[src/rtl/mrma_rr_if.sv]
// rtl/mrma_rr_if.sv - client/resource handshake bundle for the mrma_rr match arbiter
interface mrma_rr_if #(
    parameter int N = 4,
    parameter int M = 4
);
    logic [N-1:0]   c;
    logic [N-1:0]   ca;
    logic [M-1:0]   r;
    logic [M-1:0]   ra;
    logic [M*N-1:0] cfg;

    modport master (output c, output r, input ca, input ra, input cfg);
    modport slave  (input c, input r, output ca, output ra, output cfg);
endinterface

[src/rtl/mrma_rr.sv]
// rtl/mrma_rr.sv - round-robin multi-resource match arbiter holding one-hot client/resource matches
// Optional MRMA_MULTI_MATCH_EN: up to min(N,M) new matches per cycle instead of one.
module mrma_rr #(
    parameter int N = 4,
    parameter int M = 4
) (
    input  logic        clk,
    input  logic        rst,
    mrma_rr_if.slave    bus
);
    localparam int CPW = (N > 1) ? $clog2(N) : 1;
    localparam int RPW = (M > 1) ? $clog2(M) : 1;
    localparam int MN  = M * N;
`ifdef MRMA_MULTI_MATCH_EN
    localparam int NPASS = (N < M) ? N : M;
`else
    localparam int NPASS = 1;
`endif

    logic [MN-1:0]  r_cfg;
    logic [CPW-1:0] r_cptr;
    logic [RPW-1:0] r_rptr;

    logic [N-1:0]   w_ca;
    logic [N-1:0]   w_cm;
    logic [N-1:0]   w_rel;
    logic [M-1:0]   w_ra;
    logic [M-1:0]   w_rm;
    logic [MN-1:0]  w_keep;
    logic [MN-1:0]  w_grant;
    logic [CPW-1:0] w_cptr_nxt;
    logic [RPW-1:0] w_rptr_nxt;

    for (genvar j = 0; j < N; j++) begin : g_col
        logic [M-1:0] w_col;
        for (genvar i = 0; i < M; i++) begin : g_cell
            assign w_col[i]         = r_cfg[i*N+j];
            assign w_keep[i*N+j]    = ~w_rel[j];
        end
        assign w_ca[j] = |w_col;
    end

    for (genvar i = 0; i < M; i++) begin : g_row
        assign w_ra[i] = |r_cfg[i*N +: N];
    end

    assign w_cm  = bus.c & ~w_ca;
    assign w_rm  = bus.r & ~w_ra;
    assign w_rel = ~bus.c & w_ca;

    // First set bit at or after ptr, cyclically; -1 when the mask is empty.
    function automatic int pick_c(input logic [N-1:0] mask, input int ptr);
        int           idx;
        int           res;
        logic [N-1:0] sh;
        res = -1;
        for (int k = N - 1; k >= 0; k--) begin
            idx = ptr + k;
            if (idx >= N) idx = idx - N;
            sh = mask >> idx;
            if (sh[0]) res = idx;
        end
        return res;
    endfunction

    function automatic int pick_r(input logic [M-1:0] mask, input int ptr);
        int           idx;
        int           res;
        logic [M-1:0] sh;
        res = -1;
        for (int k = M - 1; k >= 0; k--) begin
            idx = ptr + k;
            if (idx >= M) idx = idx - M;
            sh = mask >> idx;
            if (sh[0]) res = idx;
        end
        return res;
    endfunction

    // Released resources still show ra=1 here, so a grant can never land on one.
    always_comb begin
        int           gj;
        int           gi;
        logic [N-1:0] cl;
        logic [M-1:0] rl;
        w_grant    = '0;
        w_cptr_nxt = r_cptr;
        w_rptr_nxt = r_rptr;
        cl         = w_cm;
        rl         = w_rm;
        gj         = 0;
        gi         = 0;
        for (int p = 0; p < NPASS; p++) begin
            gj = pick_c(cl, int'(r_cptr));
            gi = pick_r(rl, int'(r_rptr));
            if (gj >= 0 && gi >= 0) begin
                w_grant    = w_grant | (MN'(1) << (gi * N + gj));
                cl         = cl & ~(N'(1) << gj);
                rl         = rl & ~(M'(1) << gi);
                w_cptr_nxt = CPW'((gj + 1 >= N) ? 0 : gj + 1);
                w_rptr_nxt = RPW'((gi + 1 >= M) ? 0 : gi + 1);
            end
        end
    end

    always_ff @(posedge clk or posedge rst) begin
        if (rst) begin
            r_cfg  <= '0;
            r_cptr <= '0;
            r_rptr <= '0;
        end else begin
            r_cfg  <= (r_cfg & w_keep) | w_grant;
            r_cptr <= w_cptr_nxt;
            r_rptr <= w_rptr_nxt;
        end
    end

    assign bus.ca  = w_ca;
    assign bus.ra  = w_ra;
    assign bus.cfg = r_cfg;
endmodule

[src/flat_wrapper.sv]
// flat-port wrapper written by rule: the top's interface ports become plain ports
module mrma_rr_flat 
#(
    parameter int N = 4,
    parameter int M = 4
)
  (clk, rst, bus_c, bus_r, bus_ca, bus_ra, bus_cfg);
  mrma_rr_if #(.N(N), .M(M)) bus_i ();
  input  logic clk;
  input  logic rst;
  input wire logic [$bits(bus_i.c)-1:0] bus_c;
  input wire logic [$bits(bus_i.r)-1:0] bus_r;
  output wire logic [$bits(bus_i.ca)-1:0] bus_ca;
  output wire logic [$bits(bus_i.ra)-1:0] bus_ra;
  output wire logic [$bits(bus_i.cfg)-1:0] bus_cfg;
  assign bus_i.c = bus_c;
  assign bus_i.r = bus_r;
  assign bus_ca = bus_i.ca;
  assign bus_ra = bus_i.ra;
  assign bus_cfg = bus_i.cfg;
  mrma_rr #(.N(N), .M(M)) u_core (.clk(clk), .rst(rst), .bus(bus_i));
endmodule
[config.mk]
export PLATFORM = asap7
export DESIGN_NAME = mrma_rr_flat
export DESIGN_NICKNAME = d
export VERILOG_FILES = /design/src/rtl/mrma_rr_if.sv /design/src/rtl/mrma_rr.sv /design/src/flat_wrapper.sv
export SDC_FILE = /design/constraint.sdc
export NUM_CORES = 1
export LEC_CHECK = 0
export BUFFER_PORTS_ARGS = -buffer_cell BUFx2_ASAP7_75t_R
export CAP_MARGIN = 20
export CORE_UTILIZATION = 45
export CORNER = BC
export CTS_BUF_LIST = BUFx8_ASAP7_75t_R
export CTS_CLUSTER_DIAMETER = 25
export DETAILED_ROUTE_END_ITERATION = 10
export PLACE_DENSITY_LB_ADDON = 0.1
export SYNTH_ARGS = -nofsm -noshare
export SYNTH_HDL_FRONTEND = slang
export SYNTH_SLANG_ARGS = --single-unit
[constraint.sdc]
# times in ps, capacitances in fF
create_clock -name clk -period 268 [get_ports clk]
set_input_delay 40.2 -clock clk [delete_from_list [all_inputs] [get_ports clk]]
set_output_delay 40.2 -clock clk [all_outputs]
set_load 3 [all_outputs]
==> impl_metrics.tcl, run 1 <==
set metrics [dict create \
    path_common_cell "AO32x1" \
    p_int_mw 0.582 \
    remaining_drc_errors 0 \
    status "complete, no violations" \
    crit_type "register to register" \
    core_um2 42.7 \
    synth_cell_types 31 \
    synthesis.instances 144 \
    synth-seq-cells 20 \
    cts_resized 0 \
    slowest_delay_ps 56 \
    setup_slack_ps 38.6 \
    relSlewSlack 0.600 \
    syn_avg_cell_area_um2 0.137 \
    multi_input_area_um2 10.5 \
    wl_m4_um 45 \
    seq_power_share 0.205 \
    max_freq_mhz 4360 \
    place.gp.congestion 0.516 \
    start_kind "register" \
    min_path_type "input port to register" \
    clockBufferDepth 2 \
    postCtsSetupBuffers 0 \
    fin_skew_ps 2.16 \
    power_leakage_nw 11.9 \
    grt_util_all_layers 0.0810 \
    post-route-period-util 0.856 \
    via_count 1659 \
    root_buffer "BUFx8" \
    die_w_um 8.62 \
    wl_m3_um 246 \
    hold_viol 0 \
    setup_tns_ps 0 \
    worstMarginPinSlew_ps 128 \
    ir_worst_vdd_mv 8.77 \
    swShare 0.478 \
    grt-ovfl-total 0 \
    detail-route-antenna-nets 0 \
    clkTransAtPathRegs_ps 13 \
    post-place-ws_ps 43.7 \
    dp_hpwl_um 382 \
    cts_buffers 3 \
    final-setup-viol-count 0 \
    crit_path_max_fanout 7 \
    start_util 0.462 \
    synth.area.top_cells "DFFASRHQNx1 38%, INVx1 7.3%, AND5x2 5.9%" \
    p_sw_mw 0.533 \
    fillers 254 \
    layout-drive-gt1-share 0.332 \
    grt_pass1_wl_um 769 \
    pwr-share-clk 0.084 \
    port_buffers 33 \
    fin_crit_ps 229 \
    area_growth_pct 26.0 \
    cp-end-kind "register" \
    wl_per_cell_um 1.93 \
    drt-total-wl_um 477 \
    h-tree-depth 1 \
    required_ps 289 \
    fin_nets 210 \
    powerDensity_nw_per_um2 44900 \
    grt_max_degree 21 \
    drv_slew 0 \
    p_comb_frac 0.711 \
    cts_tree "built" \
    wl_m2_um 168 \
    maxCapViolations 0 \
    die_area_um2 74.3 \
    layout_common_cells "33 x INVx1, 33 x BUFx2, 20 x DFFASRHQNx1, 20 x TIEHIx1" \
    cts_num_sinks 20 \
    final_cells 247 \
    insertion_delay_ps 35 \
    dp_cells 243 \
    num_rows 24 \
    synth_top_cell_area_share 0.385 \
    seq_area_um2 7.58 \
    synth_top_area_cell "DFFASRHQNx1" \
    drtIter0Drc 19 \
    io_pins 34 \
    cp_slowest_cell "DFFASRHQNx1" \
    vias_per_cell 6.72 \
    worstPathArrival_ps 250 \
    drtPass1Iterations 3 \
    die_y_um 8.62 \
    cp_cell_sequence "AND5x2 > AO22x1 > AO32x1 > AOI21x1 > AND3x1 > AO32x1" \
    yosysWarnings 1 \
    antennaDiodeCount 0 \
    ys_seq_area_frac 0.385 \
    holdBufCountCts 0 \
    synth_area_um2 19.7 \
    grt_pass1_vias 1626 \
    rsz0062_at_grt "no" \
]
sequential cells by signal (all words and copies together), names as in the netlist:
name / flops
u_core.r_rptr: 2
u_core.r_cptr: 2
u_core.bus.cfg: 16
synthesized netlist by cell type (all sizes together):
master,instances
INV,34
DFFASRHQN,20
AO32,10
AO22,9
NAND2,9
AND4,8
AND5,7
AND3,6
NOR2,6
AND2,5
AOI21,4
OA21,4
OR3,4
AO21,3
OAI22,3
NOR3,2
OR5,2
XNOR2,2
BUF,1
OA221,1
OA22,1
OR2,1
OR4,1
TIEHI,1
power by group through the flow:
stage / clock [mW] / combinational (mW) / sequential (mW)
3_5_place_dp: 0 / 0.790 / 0.229
2_1_floorplan: 0 / 0.660 / 0.212
4_1_cts: 0.0953 / 0.793 / 0.227
6_report: 0.0939 / 0.793 / 0.228
3_3_place_gp: 0 / 0.787 / 0.229
5_1_grt: 0.0970 / 0.824 / 0.232
metrics by stage:
| stage | hold WS, ps | utilization | area (µm²) | total power, mW |
|---|---|---|---|---|
| floorplan | 41.8 | - | 20.5 | 0.872 |
| global placement | 48.8 | 0.568 | 24.2 | 1.02 |
| detailed placement | 49.5 | 0.568 | 24.2 | 1.02 |
| CTS | 21.5 | 0.582 | 24.8 | 1.12 |
| global route | 22.2 | 0.582 | 24.8 | 1.15 |
| finish | 21.2 | 0.582 | 24.8 | 1.11 |
area by class of cell:
class	count	area share
clock buffers	3	0.0211
well taps	48	0.0564
flip-flops and latches	20	0.305
inverters	34	0.0605
clock inverters	1	0.00294
multi-input cells	88	0.422
repair buffers	33	0.0969
tie cells	20	0.0352
cells by family after synthesis:
logic type                share of synthesized area
DFF                                           0.385
buffers and inverters                        0.0821
xor gates and xnor gates                     0.0163
other                                       0.00222
and+or+nand+nor                               0.292
AOI/OAI and AO/OA                             0.223
final timing paths:
| kind | cells after the start | end | slack [ps] | from |
|---|---|---|---|---|
| setup / recovery | 6 | u_core.bus.cfg[9]$_DFF_PP0_ | 39 | u_core.bus.cfg[14]$_DFF_PP0_ |
| hold / removal | 2 | u_core.bus.cfg[3]$_DFF_PP0_ | 21 | bus_c[3] |
| setup reg to reg | 6 | u_core.bus.cfg[9]$_DFF_PP0_ | 39 | u_core.bus.cfg[14]$_DFF_PP0_ |
| hold reg to reg | 1 | u_core.bus.cfg[10]$_DFF_PP0_ | 51 | u_core.bus.cfg[10]$_DFF_PP0_ |
| max in group asynchronous | 2 | u_core.bus.cfg[6]$_DFF_PP0_ | 212 | rst |
| min in group asynchronous | 2 | u_core.bus.cfg[3]$_DFF_PP0_ | 36 | rst |
metal layers:
layer | up-vias | track usage | share of wire
M1 | 612 | - | -
M2 | 902 | 0.166 | 0.35
M3 | 117 | 0.180 | 0.52
M4 | 28 | 0.0191 | 0.094
M5 | 0 | 0.0257 | 0.036
M6 | 0 | 0 | 0
M7 | - | 0 | 0
worst max-delay path: cells and delay by family (launching register included):
family,cells,cell delay (ps)
AND/OR/NAND/NOR,2,67
flip-flops,1,56
AO/OA/AOI/OAI,4,90
Power figures use the tool's default switching activity.
==> run 2: changes to the inputs <==
- CORE_UTILIZATION: 45 -> 56
==> run 2 against run 1 <==
Register-to-register slack is essentially flat. Wire length did not move. Total power up 0.53%. Utilization increased by 16 points. Flip-flop and latch count stayed put. Cell area is 0.70% lower. Critical endpoint is now u_core.bus.cfg[15]$_DFF_PP0_. Highest routed layer unchanged.
==> impl_metrics.tcl, run 2 (synthesis results as in run 1) <==
set metrics [dict create \
    drt-total-wl_um 477 \
    layout_common_cells "33 x INVx1, 33 x BUFx2, 20 x DFFASRHQNx1, 20 x TIEHIx1" \
    holdBufCountCts 0 \
    fin_nets 210 \
    crit_path_max_fanout 7 \
    cts_buffers 3 \
    power_leakage_nw 11.9 \
    drtPass1Iterations 3 \
    cp_cell_sequence "AND5x2 > AO22x1 > AO32x1 > AOI21x1 > AND3x1 > AO32x2" \
    layout-drive-gt1-share 0.332 \
    die_y_um 7.93 \
    path_delay_family "compound AO/OA/AOI/OAI gates" \
    final_cells 241 \
    start_util 0.591 \
    crit_type "register to register" \
    die_w_um 7.93 \
    slowest_delay_ps 60 \
    num_rows 21 \
    ir_worst_vdd_mv 22.7 \
    port_buffers 33 \
    area_growth_pct 25.1 \
    io_pins 34 \
    relSlewSlack 0.609 \
    largest_reg_flops 16 \
    postCtsSetupBuffers 0 \
    via_count 1707 \
    status "complete, no violations" \
    rsz0062_at_grt "no" \
    clockBufferDepth 2 \
    worstMarginPinSlew_ps 125 \
    dp_hpwl_um 385 \
    final_area_um2 24.7 \
    final-setup-viol-count 0 \
    maxCapViolations 0 \
    cts_resized 0 \
    grt-ovfl-total 0 \
    powerDensity_nw_per_um2 45400 \
    grt_max_degree 21 \
    place_area_um2 24.1 \
    dp_cells 237 \
    setup_tns_ps 0 \
    remaining_drc_errors 0 \
    required_ps 289 \
    min_path_type "input port to register" \
    fin_crit_ps 230 \
    cp-end-kind "register" \
    grt_util_all_layers 0.0988 \
    post-place-ws_ps 42.1 \
    die_area_um2 62.9 \
    drtIter0Drc 15 \
    post-route-period-util 0.858 \
    vias_per_cell 7.08 \
    cp_num_buf_inv 0 \
    cp_slowest_cell "DFFASRHQNx1" \
    clkTransAtPathRegs_ps 12 \
    grt_pass1_wl_um 750 \
    grt_pass1_vias 1597 \
    core_um2 33.4 \
    cts_tree "built" \
    cts_num_sinks 20 \
    hold_viol 0 \
    max_freq_mhz 4350 \
    place.gp.congestion 0.520 \
    wl_per_cell_um 1.98 \
    h-tree-depth 1 \
    drv_slew 0 \
    setup_slack_ps 38.1 \
    worstPathArrival_ps 251 \
    antennaDiodeCount 0 \
    finalPower_mw 1.12 \
    insertion_delay_ps 34 \
    detail-route-antenna-nets 0 \
    start_kind "register" \
    fin_skew_ps 1.41 \
    root_buffer "BUFx8" \
]
==> run 2: per-stage QoR <==
| step | utilization | hold slack (ps) |
|---|---|---|
| CTS | 0.739 | 21.2 |
| global route | 0.739 | 21.2 |
| finish | 0.739 | 21.7 |
| detailed placement | 0.721 | 51.0 |
| floorplan | - | 41.8 |
| global placement | 0.721 | 48.6 |
==> run 2: report_power, final <==
group / internal (mW) / switching (mW) / total [mW] / leakage, nW
Sequential: 0.160 / 0.0697 / 0.229 / 2.13
Clock: 0.0528 / 0.0399 / 0.0927 / 0.506
Combinational: 0.370 / 0.429 / 0.798 / 9.28
Total: 0.582 / 0.538 / 1.12 / 11.9
==> run 2: final timing paths <==
path | startpoint | cells past startpoint | end | slack [ps]
setup / recovery | u_core.bus.cfg[2]$_DFF_PP0_ | 6 | u_core.bus.cfg[15]$_DFF_PP0_ | 38
hold / removal | bus_c[3] | 2 | u_core.bus.cfg[11]$_DFF_PP0_ | 22
setup reg to reg | u_core.bus.cfg[2]$_DFF_PP0_ | 6 | u_core.bus.cfg[15]$_DFF_PP0_ | 38
hold reg to reg | u_core.bus.cfg[10]$_DFF_PP0_ | 1 | u_core.bus.cfg[10]$_DFF_PP0_ | 53
max in group asynchronous | rst | 2 | u_core.bus.cfg[1]$_DFF_PP0_ | 213
min in group asynchronous | rst | 2 | u_core.bus.cfg[11]$_DFF_PP0_ | 34
==> run 2: metal layers <==
metal,vias up,wire (µm),global-route usage
M6,0,0,0
M5,0,13,0.0250
M3,148,259,0.227
M4,23,71,0.0303
M1,612,-,-
M2,924,133,0.195
M7,-,0,0
==> run 2: cell type report <==
class	instances	area, µm²
clock buffers	3	0.525
repair buffers	33	2.41
clock inverters	1	0.0729
tie cells	20	0.875
multi-input cells	88	10.5
inverters	34	1.50
flip-flops and latches	20	7.58
fillers	193	8.72
well taps	42	1.22
==> run 3: changes to the inputs <==
- CORE_UTILIZATION: 56 -> 30
==> run 3 against run 2 <==
Via count is 3.7% lower. Flip-flop and latch count stayed put. First-iteration DRC count grew to 3.5 times the previous value. Total power is 0.23% lower. Final cell count is 6.6% higher. Combinational power hardly changed. Maximum frequency is 0.25% higher. Count of clock-buffer cells in the layout stayed put. Register-to-register slack hardly changed. Worst setup slack better by 0.57 ps. Utilization is 34 points lower. Critical endpoint unchanged. Largest cell class unchanged.
==> impl_metrics.tcl, run 3 (synthesis results as in run 1) <==
set metrics [dict create \
    layout-drive-gt1-share 0.332 \
    grt_util_all_layers 0.0633 \
    start_kind "register" \
    cp_cell_sequence "AND5x2 > AO22x1 > AO32x1 > AOI21x1 > AND3x1 > AO32x2" \
    fillers 334 \
    cts_tree "built" \
    max_freq_mhz 4360 \
    power_leakage_nw 11.9 \
    dp_hpwl_um 412 \
    detail-route-antenna-nets 0 \
    cts_num_sinks 20 \
    vias_per_cell 6.40 \
    fin_nets 210 \
    fin_crit_ps 229 \
    worstMarginPinSlew_ps 131 \
    core_um2 63.0 \
    cts_buffers 3 \
    largest_reg_flops 16 \
    rsz0062_at_grt "no" \
    area_growth_pct 27.4 \
    place.gp.congestion 0.553 \
    multi_input_area_um2 10.5 \
    min_path_type "input port to register" \
    h-tree-depth 1 \
    path_delay_family "compound AO/OA/AOI/OAI gates" \
    status "complete, no violations" \
    grt_pass1_vias 1540 \
    insertion_delay_ps 35 \
    antennaDiodeCount 0 \
    slowest_delay_ps 60 \
    drv_slew 0 \
    ir_worst_vdd_mv 7.35 \
    drtIter0Drc 52 \
    die_area_um2 102 \
    cp_num_buf_inv 0 \
    seq_area_um2 7.58 \
    remaining_drc_errors 0 \
    die_y_um 10.1 \
    holdBufCountCts 0 \
    grt_pass1_wl_um 791 \
    required_ps 290 \
    relSlewSlack 0.590 \
    crit_path_max_fanout 7 \
    num_rows 29 \
    drtPass1Iterations 2 \
    setup_tns_ps 0 \
    start_util 0.313 \
    cp_slowest_cell "DFFASRHQNx1" \
    worstPathArrival_ps 251 \
    clkTransAtPathRegs_ps 13 \
    holdWs_ps 20.9 \
    powerDensity_nw_per_um2 44500 \
    crit_type "register to register" \
    wl_per_cell_um 1.98 \
    cts_resized 0 \
    final-setup-viol-count 0 \
    io_pins 34 \
    post-route-period-util 0.856 \
    fin_skew_ps 1.92 \
    clockBufferDepth 2 \
    grt_max_degree 21 \
    root_buffer "BUFx8" \
    die_w_um 10.1 \
    via_count 1644 \
    postCtsSetupBuffers 0 \
    utilization 0.399 \
    layout_common_cells "33 x INVx1, 33 x BUFx2, 20 x DFFASRHQNx1, 20 x TIEHIx1" \
    hold_viol 0 \
    port_buffers 33 \
    grt-ovfl-total 0 \
    cp-end-kind "register" \
    drt-total-wl_um 510 \
    maxCapViolations 0 \
]
==> run 3: cell counts in the layout (fill, tap and decap cells not counted) <==
No cell type changed its count.
==> run 3: cell type report <==
class                   instances  area share
flip-flops and latches         20       0.302
clock inverters                 1     0.00290
clock buffers                   3      0.0209
well taps                      58      0.0673
inverters                      34      0.0598
repair buffers                 33      0.0958
multi-input cells              88       0.417
tie cells                      20      0.0348
==> run 3: stage by stage <==
stage                     instances  total power [mW]  area [µm²]  worst slack, ps
after CTS                       257              1.12        25.1             39.7
after floorplan                 163             0.872        20.5             55.3
final                           257              1.12        25.1             38.7
after detailed placement        253              1.02        24.5             40.5
after global placement          253              1.02        24.5             42.7
after global routing            257              1.16        25.1             32.5
==> run 3: worst paths after layout <==
path | from | endpoint | slack, ps | depth (start not counted)
min in group asynchronous | rst | u_core.bus.cfg[13]$_DFF_PP0_ | 35 | 2
max in group asynchronous | rst | u_core.r_cptr[0]$_DFFE_PP0P_ | 211 | 2
setup reg to reg | u_core.bus.cfg[2]$_DFF_PP0_ | u_core.bus.cfg[15]$_DFF_PP0_ | 39 | 6
hold reg to reg | u_core.bus.cfg[10]$_DFF_PP0_ | u_core.bus.cfg[10]$_DFF_PP0_ | 51 | 1
hold / removal | bus_c[3] | u_core.bus.cfg[3]$_DFF_PP0_ | 21 | 2
setup / recovery | u_core.bus.cfg[2]$_DFF_PP0_ | u_core.bus.cfg[15]$_DFF_PP0_ | 39 | 6
==> run 3: where the power goes <==
group	internal [mW]	leakage (nW)	switching, mW
Sequential	0.160	2.13	0.0679
Clock	0.0528	0.506	0.0410
Combinational	0.370	9.28	0.427
Total	0.582	11.9	0.536
==> run 3: per-layer routing <==
metal  track usage  wire (µm)  up-vias
M4          0.0170         29       20
M5          0.0169         17        0
M7               0          0        -
M2           0.146        217      931
M1               -          -      612
M6               0          0        0
M3           0.128        247       81
